File: src/rtl/seg_scan_driver.sv
// seg_scan_driver: scans four 4-bit digits onto a shared 7-segment bus of a
// 4-digit common-anode display. A new digit set is committed only at a frame
// boundary so a frame never mixes old and new digits. Each digit slot begins
// with BLANK_CYC cycles of all-anodes-off to suppress ghosting.
// Optional build macro: LEADING_ZERO_BLANK_EN. When it is defined, leading
// zero digits 3..1 are shown blank. Their anode slots still run.
module seg_scan_driver #(
  parameter int CLK_DIV        = 50000,
  parameter int BLANK_CYC      = 16,
  parameter int SEG_ACTIVE_LOW = 1
) (
  input  logic       clk,
  input  logic       rst_n,
  input  logic       load,
  input  logic [3:0] w3,
  input  logic [3:0] w2,
  input  logic [3:0] w1,
  input  logic [3:0] w0,
  output logic [3:0] an,
  output logic [6:0] seg,
  output logic       ack,
  output logic       frame_tick
);

  localparam int               CNT_W    = (CLK_DIV > 1) ? $clog2(CLK_DIV) : 1;
  localparam logic [CNT_W-1:0] CNT_LAST = CNT_W'(CLK_DIV - 1);
  localparam logic [6:0]       SEG_OFF  = (SEG_ACTIVE_LOW != 0) ? 7'h7F : 7'h00;

  logic [CNT_W-1:0] r_cnt;
  logic [1:0]       r_idx;
  logic [3:0][3:0]  r_disp;
  logic [3:0][3:0]  r_shadow;
  logic             r_pending;
  logic             r_ack;
  logic             r_frame_tick;
  logic [3:0]       r_an;
  logic [6:0]       r_seg;

  logic [3:0][3:0]  w_in;
  logic             w_end_slot;
  logic             w_end_frame;
  logic             w_blank;
  logic [3:0]       w_digit;
  logic [6:0]       w_seg_on;
  logic [3:0]       w_an_next;
  logic [6:0]       w_seg_next;

  // Active-high segment pattern {g,f,e,d,c,b,a} for one hex digit.
  function automatic logic [6:0] hex_to_seg(input logic [3:0] v);
    logic [6:0] s;
    s = 7'h00;
    case (v)
      4'h0: s = 7'h3F;
      4'h1: s = 7'h06;
      4'h2: s = 7'h5B;
      4'h3: s = 7'h4F;
      4'h4: s = 7'h66;
      4'h5: s = 7'h6D;
      4'h6: s = 7'h7D;
      4'h7: s = 7'h07;
      4'h8: s = 7'h7F;
      4'h9: s = 7'h6F;
      4'hA: s = 7'h77;
      4'hB: s = 7'h7C;
      4'hC: s = 7'h39;
      4'hD: s = 7'h5E;
      4'hE: s = 7'h79;
      4'hF: s = 7'h71;
      default: s = 7'h00;
    endcase
    return s;
  endfunction

  assign w_in        = {w3, w2, w1, w0};
  assign w_end_slot  = (r_cnt == CNT_LAST);
  assign w_end_frame = w_end_slot && (r_idx == 2'd3);
  assign w_blank     = (32'(r_cnt) < 32'(BLANK_CYC));

`ifdef LEADING_ZERO_BLANK_EN
  // w_lz[i] is set when digit i and every digit above it are zero.
  // Digit 0 is never suppressed.
  logic [3:0] w_lz;
  assign w_lz[0] = 1'b0;
  for (genvar gi = 1; gi < 4; gi++) begin : g_lz
    assign w_lz[gi] = (r_disp[3:gi] == '0);
  end
`endif

  // Next an/seg values for the current slot position.
  always_comb begin
    w_digit  = r_disp[r_idx];
    w_seg_on = hex_to_seg(w_digit);
`ifdef LEADING_ZERO_BLANK_EN
    if (w_lz[r_idx]) w_seg_on = 7'h00;
`endif
    w_an_next  = 4'hF;
    w_seg_next = SEG_OFF;
    if (!w_blank) begin
      w_an_next  = ~(4'b0001 << r_idx);
      w_seg_next = (SEG_ACTIVE_LOW != 0) ? ~w_seg_on : w_seg_on;
    end
  end

  // Slot prescaler. The digit index advances when the prescaler wraps.
  always_ff @(posedge clk or negedge rst_n) begin
    if (!rst_n) begin
      r_cnt <= '0;
      r_idx <= 2'd0;
    end else if (w_end_slot) begin
      r_cnt <= '0;
      r_idx <= r_idx + 2'd1;
    end else begin
      r_cnt <= r_cnt + CNT_W'(1);
    end
  end

  // Shadow capture and frame-boundary commit.
  // A load on the frame boundary bypasses the shadow register.
  always_ff @(posedge clk or negedge rst_n) begin
    if (!rst_n) begin
      r_disp       <= '0;
      r_shadow     <= '0;
      r_pending    <= 1'b0;
      r_ack        <= 1'b0;
      r_frame_tick <= 1'b0;
    end else begin
      r_frame_tick <= w_end_frame;
      if (w_end_frame && load) begin
        r_disp    <= w_in;
        r_pending <= 1'b0;
        r_ack     <= 1'b1;
      end else if (w_end_frame && r_pending) begin
        r_disp    <= r_shadow;
        r_pending <= 1'b0;
        r_ack     <= 1'b1;
      end else begin
        r_ack <= 1'b0;
        if (load) begin
          r_shadow  <= w_in;
          r_pending <= 1'b1;
        end
      end
    end
  end

  // Registered display pins.
  always_ff @(posedge clk or negedge rst_n) begin
    if (!rst_n) begin
      r_an  <= 4'hF;
      r_seg <= SEG_OFF;
    end else begin
      r_an  <= w_an_next;
      r_seg <= w_seg_next;
    end
  end

  assign an         = r_an;
  assign seg        = r_seg;
  assign ack        = r_ack;
  assign frame_tick = r_frame_tick;

endmodule

File: config.mk
export PLATFORM = ihp-sg13g2
export DESIGN_NAME = seg_scan_driver
export DESIGN_NICKNAME = d
export VERILOG_FILES = /design/src/rtl/seg_scan_driver.sv
export SDC_FILE = /design/constraint.sdc
export NUM_CORES = 1
export LEC_CHECK = 0
export ABC_AREA = 1
export BUFFER_PORTS_ARGS = -buffer_cell sg13g2_buf_4
export CAP_MARGIN = 20
export CORE_ASPECT_RATIO = 1.5
export CORE_MARGIN = 24
export CORE_UTILIZATION = 45
export CTS_BUF_LIST = sg13g2_buf_16
export DETAILED_ROUTE_END_ITERATION = 6
export GPL_ROUTABILITY_DRIVEN = 0
export PLACE_DENSITY = 0.63
export SYNTH_ARGS = -nofsm -noshare
export SYNTH_HDL_FRONTEND = slang
export SYNTH_SLANG_ARGS = --single-unit
File: constraint.sdc
create_clock -name clk -period 1.9 [get_ports clk]
set_input_delay 0.19 -clock clk [delete_from_list [all_inputs] [get_ports clk]]
set_output_delay 0.19 -clock clk [all_outputs]
set_load 0.03 [all_outputs]
After elaboration in Yosys (flattened, before gate mapping)
Memory sizes are Yosys's and may differ from the RTL's.
Index checks and enable logic that the tools add are counted.
Storage, ports and cells
  ROM bits: 112
  register bits: 64
  word-level logic and storage cells: 45
  output and inout bits: 13
  input bits: 19
  memories kept: 1
Cells by class
  shifts and indexed selects: 1
  order comparisons: 2
  equal/unequal tests: 2
  reduce and logical (&&, ||, !) cells: 6
  mux-type cells: 12
  bitwise logic cells: 4
  $add $sub $neg: 2
Memory list
  (name not given): depth 16, width 7, rd ports 1, clocked after Yosys merged registers in 0, write ports 0, line 52  | case (v)
Operators by type and width (count)
  16-bit two-way mux: 3
  16-bit by 1-bit adder with 16-bit output, second input constant: 1
  16-bit equality test, second input constant: 1
  16-bit by 5-bit less-than comparator with 1-bit output, second input constant: 1
  4-bit binary-select mux with 2-bit select: 1
  4-bit two-way mux: 2
  7-bit two-way mux: 1
  7-bit inverter: 1
  1-bit two-way mux: 5
  4-bit inverter: 1
  1-bit by 2-bit left shift with 4-bit output, first input constant: 1
  1-bit logical AND: 3
  2-bit by 3-bit less-than comparator with 1-bit output, second input constant: 1
  3-bit AND reduction: 1
  3-bit nonzero test: 1
  2-bit by 1-bit adder with 2-bit output, second input constant: 1
  2-bit equality test, second input constant: 1
  1-bit inverter: 2
  2-bit nonzero test: 1

Depth between registers and ports, before layout
Gate-level depths: netlist of run 1.
  depth in word-level cells: 5
  gate-level depth with buffers: 11
  depth with buffers taken out: 11

Least setup slack after synthesis of run 1
OpenSTA, ideal clock, no wires.
  kind: register -> register
  start: register r_cnt[0]
  end: register r_cnt[15]
  data required time: 1.781 ns
  stages on the path, launching flop included: 10
  path slack: 0.510 ns
  arrival: 1.271 ns
  library setup time: 0.119 ns
  period minus slack after synthesis: 1.390 ns
  path buffers: 0
  cell sequence: dfrbpq_1 -> nand2_2 -> nor3_2 -> nand4_1 -> nor3_2 -> nand3_1 -> nor3_2 -> nand2_2 -> nand2_2 -> nor2b_2
Between the ends
  word-level cells in the longest chain between the ends: 2
  elaborated cells between the ends (all ways): 3
  those cells by class: add/sub (1); eq/ne (1); mux (1)
Ends and longest elaborated chain
  start, declared: line 29  | logic [CNT_W-1:0] r_cnt;
  start signal, assigned: line 113  | r_cnt <= r_cnt + CNT_W'(1);
  16-bit by 1-bit adder with 16-bit output or 16-bit equality test (tied branches): line 113, 75
  16-bit two-way mux *: line 109  | end else if (w_end_slot) begin
Mark *: on every way between the ends. The rest lies on a longest branch, timed or not.
A chain may end at the register's enable or synchronous reset.

Worst setup path in the final report of run 1
  start: register r_cnt[12]
  end: register r_disp[2] (netlist name)
Between the ends
  word-level cells in the longest chain between the ends: 4
  elaborated cells between the ends (all ways): 6
  those cells by class: eq/ne (1); mux (1); reduce/logical (4)
Ends and longest elaborated chain
  16-bit equality test *: line 75  | assign w_end_slot = (r_cnt == CNT_LAST);
  1-bit logical AND *: line 76  | assign w_end_frame = w_end_slot && (r_idx == 2'd3);
  1-bit logical AND (on tied branches): line 128, 132
  16-bit two-way mux or 2-bit nonzero test (tied branches)
  end signal, assigned: line 129  | r_disp <= w_in;
  end signal, assigned: line 133  | r_disp <= r_shadow;
  end, declared: line 31  | logic [3:0][3:0] r_disp;
Marks and branches as above.

==> metrics.cfg, run 1 <==
[run_status]
status=finished with violations
violations=max-fanout violations

[synthesis]
synth-seq-cells=64
syn_inst=356
seq_area_frac_synth=0.570
syn_area_per_cell_um2=15.4
ys_types=24
synth_fp_nets=375
synth_flop_cell=dfrbpq_1
yosys_warnings=1
synth_area_um2=5500

[timing]
tightestPinTransition_ns=0.395
setup_viol=0
slew_headroom=0.842
fmax_mhz=630
period_share=0.835
min_period_ns=1.59
fin_skew_ns=0.0189
final_hold_viol_count=0
rsz0062_at_grt=no
drv_slew=0
fin_tns_setup_ns=0
fanout_violations=1

[cts]
clock_latency_ns=0.22
clock-sinks=64
cts_max_path_buffers=2
cts_tree=done
cts_root_buf=buf_16
cts-htree-levels=4
hold_buffers=0
cts_buffers=17
clk_pin_slew_ns=0.02

[global_route]
grt_pass1_vias=2383
grt_use_total=0.0510
grt_max_degree=17
antenna_found_initial=0
grt_pass1_wl_um=14300
overflow=0

[layout]
synthToLayoutAreaGrowth_pct=25.1
antennaDiodeCount=0
nets=449
final_util=0.579
n_fill_cell=657
drive_gt1_frac=0.136

[setup_path]
critical_path.most_common_cell=nand3_1
crit_slowest_cell=nand3_1
crit_fanout=8
end_kind=flip-flop
worstPathRequired_ns=1.97
crit_chain=inv_1, nand3_1, nor4_1, nand3_1, nor2_1, nand2_1, a21oi_2, buf_2, nand3_1, o21ai_1
crit_type=reg2reg
startpoint_type=flip-flop
cp_data_arrival_time_ns=1.66
max_stage_delay_ns=0.20

[route]
wl_metal3_um=3410
drtPass1Iterations=4
vias=2363
drtAntennaViolNets=0
drt_iter0_markers=80
viasPerCell=5.52
wirelength_metal2_um=5030
drcViolationCount=0
wl_metal4_um=224
wl_um=8660
wl_per_cell_um=20.2

[floorplanning]
start_util=0.463
core_area_um2=11900
die_h_um=183
die_area_um2=25300
die_w_um=138
row_count=35
num_tap_cells=0
pin_count=32

[placement]
dp.final_hpwl_um=6710
port_buffers=31

[pwr]
powerDensity_nw_per_um2=533
p_leak_nw=358
peakVddDrop_v=0.00583

[job]
drv_cap=0

[hold_path]
hold_class=in2reg

-- through the flow --
| step | power, mW | instances | hold slack (ns) | instance area (um2) | setup WS (ns) |
|---|---|---|---|---|---|
| after CTS | 3.69 | 426 | 0.163 | 6860 | 0.178 |
| after floorplan | 1.88 | 356 | 0.258 | 5500 | 0.510 |
| after global routing | 3.76 | 428 | 0.140 | 6880 | 0.0468 |
| after detailed placement | 1.93 | 409 | 0.272 | 6090 | 0.261 |
| after global placement | 1.93 | 409 | 0.269 | 6090 | 0.359 |
| final | 3.66 | 428 | 0.168 | 6880 | 0.313 |
-- cells in the final DEF, fill, tap and decap left out, types with 6 or more instances in the layout --
cell type	synthesis	routed
a21oi_1	12	12
buf_1	7	31
buf_16	0	17
buf_4	0	31
dfrbpq_1	64	64
inv_1	74	74
nand2_1	58	58
nand2b_1	16	16
nand3_1	22	22
nor2_1	17	17
nor2b_1	6	6
o21ai_1	44	44
-- worst max-delay path, delay by kind of cell, from the launching register on --
family                 cells  cell delay, ns
and+or+nand+nor            6            0.81
buffers and inverters      2            0.24
AOI/OAI and AO/OA          2            0.20
DFF                        1            0.18
-- worst paths after layout --
check / start / end / slack, ns / cells past startpoint
worst max-delay path: r_cnt[12] / r_disp[2] / 0.31 / 10
worst min-delay path: w2[3] / r_shadow[11] / 0.17 / 3
worst max register to register: r_cnt[12] / r_disp[2] / 0.31 / 10
worst min register to register: r_cnt[0] / r_cnt[0] / 0.27 / 1
max in group asynchronous: rst_n / r_cnt[5] / 1.20 / 3
min in group asynchronous: rst_n / r_disp[9] / 0.19 / 1
-- final cells by class --
class / instances / area [um2] / share of cell area
Clock buffer: 17 / 771 / 0.112
Timing Repair Buffer: 63 / 684 / 0.0995
Multi-Input combinational cell: 210 / 1880 / 0.274
Inverter: 74 / 403 / 0.0586
Sequential cell: 64 / 3140 / 0.456
-- per-layer routing --
metal | global-route usage | vias to the layer above | part of all wire
Metal1 | - | 1329 | -
Metal2 | 0.140 | 998 | 0.58
Metal3 | 0.0719 | 36 | 0.39
Metal4 | 0.000549 | 0 | 0.026
Metal5 | 0 | - | 0
-- cells in the mapped netlist, types with 3 or more instances --
master	n	area, um2
buf_1	7	50.8
nor4_1	5	54.4
nor2b_1	6	54.4
nor3_1	5	45.4
nand3_1	22	200
nand2b_1	16	145
nand2_2	3	32.7
xor2_1	3	43.5
nand2_1	58	421
nor2_1	17	123
o21ai_1	44	399
dfrbpq_1	64	3140
a21oi_1	12	109
nor3_2	3	49.0
inv_1	74	403
a221oi_1	3	43.5
xnor2_1	4	58.1
-- sequential cells by signal, summed over array words and instances (netlist names) --
signal and cells:
ack 1, an 4, frame_tick 1, r_cnt 16
r_disp 16, r_idx 2, r_pending 1, r_shadow 16
seg 7
-- power breakdown --
group          internal, mW  switching (mW)
clock                  1.29           0.456
sequential             1.82         0.00835
combinational        0.0428          0.0486
-- kinds of logic after synthesis --
family | share of synthesized area
AOI/OAI and AO/OA | 0.112
and+or+nand+nor | 0.212
xor gates and xnor gates | 0.0185
buffers and inverters | 0.0868
DFF | 0.570
-- what timing repair did --
action,4_1_cts,5_1_grt
resized for setup,0,1
setup buffers,0,2
endpoints found under the setup margin,0,7
Power figures use the tool's default switching activity.
==> inputs of run 2 (changes only) <==
==> constraint.sdc (replaced) <==
create_clock -name clk -period 1.5 [get_ports clk]
set_input_delay 0.15 -clock clk [delete_from_list [all_inputs] [get_ports clk]]
set_output_delay 0.15 -clock clk [all_outputs]
set_load 0.03 [all_outputs]
==> run 2 against run 1 <==
Against the previous run:
- the flow still finishes with violations (max-fanout violations)
- clock-buffer cell count unchanged
- global-route usage grew 0.079 points
- sequential power grew 27%
==> metrics.cfg, run 2 (synthesis results as in run 1) <==
[run_status]
status=finished with violations
violations=max-fanout violations

[setup_path]
startpoint_type=flip-flop
cp_data_arrival_time_ns=1.52
crit_fanout=4
r2r_setup_slack_ns=0.07
worst_r2r_endpoint=r_cnt[15]
end_kind=flip-flop
crit_type=reg2reg
worstRegToRegCells=10
worstPathRequired_ns=1.59
timing.rr.start=r_cnt[0]

[layout]
nets=466
antennaDiodeCount=0
layout_commonest_cell=inv_1
final_area_um2=7070
mostFrequentLayoutCells=inv_1, dfrbpq_1, nand2_1
drive_gt1_frac=0.166
reg_top3=r_cnt (16), r_disp (16), r_shadow (16)
synthToLayoutAreaGrowth_pct=28.7

[timing]
fin_ws_ns=0.0689
min_period_ns=1.43
drv_slew=0
fin_skew_ns=0.00761
setup_viol=0
rsz0062_at_grt=yes
tightestPinTransition_ns=0.391
final_hold_viol_count=0
slew_headroom=0.844
fanout_violations=1
period_share=0.954
timing.hold.ws_ns=0.136
fmax_mhz=699

[pwr]
peakVddDrop_v=0.00377
p_leak_nw=345
powerDensity_nw_per_um2=657
pwr-share-clk=0.476
seqPwrFrac=0.499
p_switching_mw=0.655
p_comb_frac=0.026
swShare=0.141
p_int_mw=3.99

[floorplanning]
die_w_um=138
num_tap_cells=0
row_count=35
pin_count=32
core_area_um2=11900
die_area_um2=25300
start_util=0.463
die_h_um=183

[global_route]
grt_pass1_wl_um=14600
grt_pass1_vias=2449
overflow=0
grt_max_degree=17
grt_use_total=0.0518
antenna_found_initial=0

[hold_path]
hold_class=in2reg
holdCritStartpoint=w0[3]
hold_depth=3
hold_end=r_shadow[3]

[route]
wl_um=8890
drt_iter0_markers=94
wl_per_cell_um=20.0
vias=2424
drtAntennaViolNets=0
viasPerCell=5.45
drcViolationCount=0
drtPass1Iterations=4

[cts]
cts_root_buf=buf_16
clk_pin_slew_ns=0.02
cts-htree-levels=4
cts_tree=done
clock_latency_ns=0.21
cts_max_path_buffers=2
clock-sinks=64
cts_buffers=17

[placement]
port_buffers=31
dp.final_hpwl_um=6900
preCtsSetupSlack_ns=0.0275
place_area_um2=6210

[job]
drv_cap=0

==> run 2: area by class of cell <==
| cell class | instances | area, um2 |
|---|---|---|
| clock buffer | 17 | 771 |
| sequential | 64 | 3140 |
| fill | 657 | 4800 |
| timing repair buffer | 80 | 853 |
| multi-input combinational | 210 | 1910 |
| inverter | 74 | 403 |
==> run 2: metal layers <==
| layer | wire length (um) | part of all wire | global-route usage |
|---|---|---|---|
| Metal2 | 5290 | 0.59 | 0.144 |
| Metal3 | 3480 | 0.39 | 0.0717 |
| Metal4 | 124 | 0.014 | 0.00110 |
| Metal5 | 0 | 0 | 0 |
==> run 2: critical path: stages, from the launching register on <==
cell      delay (ns)
dfrbpq_2        0.18
nand2_2         0.07
nor3_2          0.12
buf_2           0.10
nand4_1         0.14
nor3_2          0.14
nand3_1         0.15
nor3_2          0.18
nand2_2         0.10
nand2_2         0.04
nor2b_2         0.09
==> run 2: power groups by stage <==
stage                     combinational, mW  clock [mW]  sequential (mW)
after CTS                             0.119        2.24             2.32
after floorplan                      0.0522           0             2.33
after detailed placement              0.117           0             2.33
final                                 0.119        2.21             2.32
after global placement                0.116           0             2.33
after global routing                  0.134        2.31             2.32
==> run 2: what timing repair did <==
item | in CTS | in global routing
setup endpoints to repair | 0 | 36
hold buffers | 0 | 0
endpoints found under the hold margin | 0 | 0
gates resized for setup | 0 | 10
setup buffers | 0 | 6
==> run 2: how the worst max path moves through the flow <==
stage	startpoint	to	slack (ns)	depth (start not counted)
global route	r_cnt[1]	r_cnt[15]	-0.07	10
finish	r_cnt[0]	r_cnt[15]	0.07	10
CTS	r_cnt[0]	r_shadow[8]	0.02	11
detailed placement	r_cnt[0]	r_disp[2]	0.03	11
floorplan	r_cnt[0]	r_cnt[15]	0.11	9
global placement	r_cnt[0]	r_shadow[2]	0.04	11
==> run 2: stage by stage <==
stage	instances	TNS, ns	total power, mW	util
floorplan	356	0	2.38	-
global placement	422	0	2.45	0.523
detailed placement	422	0	2.45	0.523
CTS	439	0	4.68	0.588
global route	445	-0.0871	4.77	0.596
finish	445	0	4.65	0.596
==> inputs of run 3 (changes only) <==
--- a/config.mk
+++ b/config.mk
@@ -10,11 +10,11 @@
 export CAP_MARGIN = 20
 export CORE_ASPECT_RATIO = 1.5
 export CORE_MARGIN = 24
-export CORE_UTILIZATION = 45
+export CORE_UTILIZATION = 51
 export CTS_BUF_LIST = sg13g2_buf_16
 export DETAILED_ROUTE_END_ITERATION = 6
 export GPL_ROUTABILITY_DRIVEN = 0
-export PLACE_DENSITY = 0.63
+export PLACE_DENSITY = 0.71
 export SYNTH_ARGS = -nofsm -noshare
 export SYNTH_HDL_FRONTEND = slang
 export SYNTH_SLANG_ARGS = --single-unit
==> constraint.sdc (replaced) <==
create_clock -name clk -period 1.5 [get_ports clk]
set_input_delay 0.15 -clock clk [delete_from_list [all_inputs] [get_ports clk]]
set_output_delay 0.15 -clock clk [all_outputs]
set_load 0.005 [all_outputs]
==> run 3 against run 2 <==
Against the previous run:
- the run still ends with max-fanout violations unresolved
- sequential cell count is the same
- fmax grew 0.49%
- wire length shrank 4.2%
- critical endpoint unchanged
- final area shrank 1.3%
- clock-buffer cell count is the same
- clock skew is essentially flat
- via count shrank 2.9%
- largest power group unchanged
- clock power is essentially flat
- power shrank 0.29%
- worst setup slack gained 0.0070 ns
- sequential power is essentially flat
- register-to-register slack is essentially flat
==> metrics.cfg, run 3 (synthesis results as in run 1) <==
[run_status]
status=finished with violations
violations=max-fanout violations

[route]
wl_um=8510
top_layer_used=Metal4
drtAntennaViolNets=0
drcViolationCount=0
vias=2353
wl_metal4_um=233
drtPass1Iterations=4
wirelength_metal2_um=5010
viasPerCell=5.38
drt_iter0_markers=108
wl_metal3_um=3270
wl_per_cell_um=19.5

[floorplanning]
die_h_um=175
start_util=0.538
num_tap_cells=0
die_area_um2=23300
pin_count=32
row_count=32
core_area_um2=10200
die_w_um=133

[layout]
n_fill_cell=489
mostFrequentLayoutCells=inv_1, dfrbpq_1, nand2_1
antennaDiodeCount=0
drive_gt1_frac=0.162
nets=458
regArea_um2=3140
layout_commonest_cell=inv_1
synthToLayoutAreaGrowth_pct=27.1
reg_top3=r_cnt (16), r_disp (16), r_shadow (16)
multi_input_area_um2=1900

[global_route]
grt_max_degree=17
antenna_found_initial=0
grt_pass1_wl_um=14000
grt_use_total=0.0537
overflow=0
grt_pass1_vias=2395

[setup_path]
startpoint_type=flip-flop
crit_type=reg2reg
worstPathRequired_ns=1.59
worst_r2r_endpoint=r_cnt[15]
cp_data_arrival_time_ns=1.51
end_kind=flip-flop
timing.rr.start=r_cnt[1]
worstRegToRegCells=10
crit_fanout=4
cp-startpoint=r_cnt[1]
r2r_setup_slack_ns=0.08

[timing]
setup_viol=0
fmax_mhz=702
fanout_violations=1
fin_tns_setup_ns=0
drv_slew=0
rsz0062_at_grt=yes
period_share=0.949
min_period_ns=1.42
final_hold_viol_count=0
fin_skew_ns=0.00750
tightestPinTransition_ns=0.385
slew_headroom=0.846

[cts]
cts_buffers=17
cts-htree-levels=4
clock-sinks=64
hold_buffers=0
cts_root_buf=buf_16
cts_tree=done
clock_latency_ns=0.21
clk_pin_slew_ns=0.02
cts_max_path_buffers=2

[pwr]
peakVddDrop_v=0.00800
p_leak_nw=256
powerDensity_nw_per_um2=664
finalPower_mw=4.63

[placement]
dp.final_hpwl_um=6660
port_buffers=31

[hold_path]
hold_class=in2async

[job]
drv_cap=0

==> run 3: cell count changes in the layout (fill, tap and decap cells not counted) <==
cell / change
inv_1: -1
buf_2: -1
inv_2: +1
nand2_2: -2
nand2_1: +2
buf_8: -2
buf_4: +1
buf_1: -6
==> run 3: what timing repair did <==
item	in CTS	in global routing
setup buffers	0	4
endpoints found under the setup margin	0	33
hold endpoints to repair	0	0
gates resized for setup	0	11
==> run 3: critical path: stages, from the launching register on <==
cell and delay [ns]:
dfrbpq_2 0.19, nand2_2 0.06, nor3_2 0.09, buf_2 0.10
nand4_1 0.16, nor3_2 0.14, nand3_1 0.15, nor3_2 0.18
nand2_2 0.09, nand2_2 0.04, nor2b_2 0.09
==> run 3: area by class of cell <==
cell class              count  area share
inverters                  74      0.0579
multi-input cells         210       0.272
clock buffers              17       0.110
repair buffers             72       0.110
flip-flops and latches     64       0.449
==> run 3: power by group <==
part           switching [mW]  total, mW  internal, mW
clock                   0.569       2.20          1.63
sequential             0.0107       2.32          2.31
combinational          0.0615      0.117        0.0551
total                   0.641       4.63          3.99
==> run 3: metal layers <==
layer / track usage / up-vias
Metal5: 0 / -
Metal4: 0 / 0
Metal3: 0.0756 / 39
Metal2: 0.147 / 970
Metal1: - / 1344
==> run 3: worst max path at each step <==
stage | cells past startpoint | endpoint
floorplan | 9 | r_cnt[15]
CTS | 11 | r_shadow[9]
global placement | 11 | r_shadow[0]
global route | 10 | r_cnt[15]
detailed placement | 11 | r_shadow[9]
finish | 10 | r_cnt[15]
==> run 3: through the flow <==
step | hold WS (ns) | cells | util | setup WS [ns] | cell area [um2]
floorplan | 0.247 | 356 | - | 0.110 | 5500
global placement | 0.268 | 416 | 0.602 | 0.103 | 6150
detailed placement | 0.275 | 416 | 0.602 | 0.0715 | 6150
CTS | 0.114 | 433 | 0.677 | 0.0532 | 6920
global route | 0.116 | 437 | 0.683 | -0.00723 | 6980
finish | 0.131 | 437 | 0.683 | 0.0759 | 6980
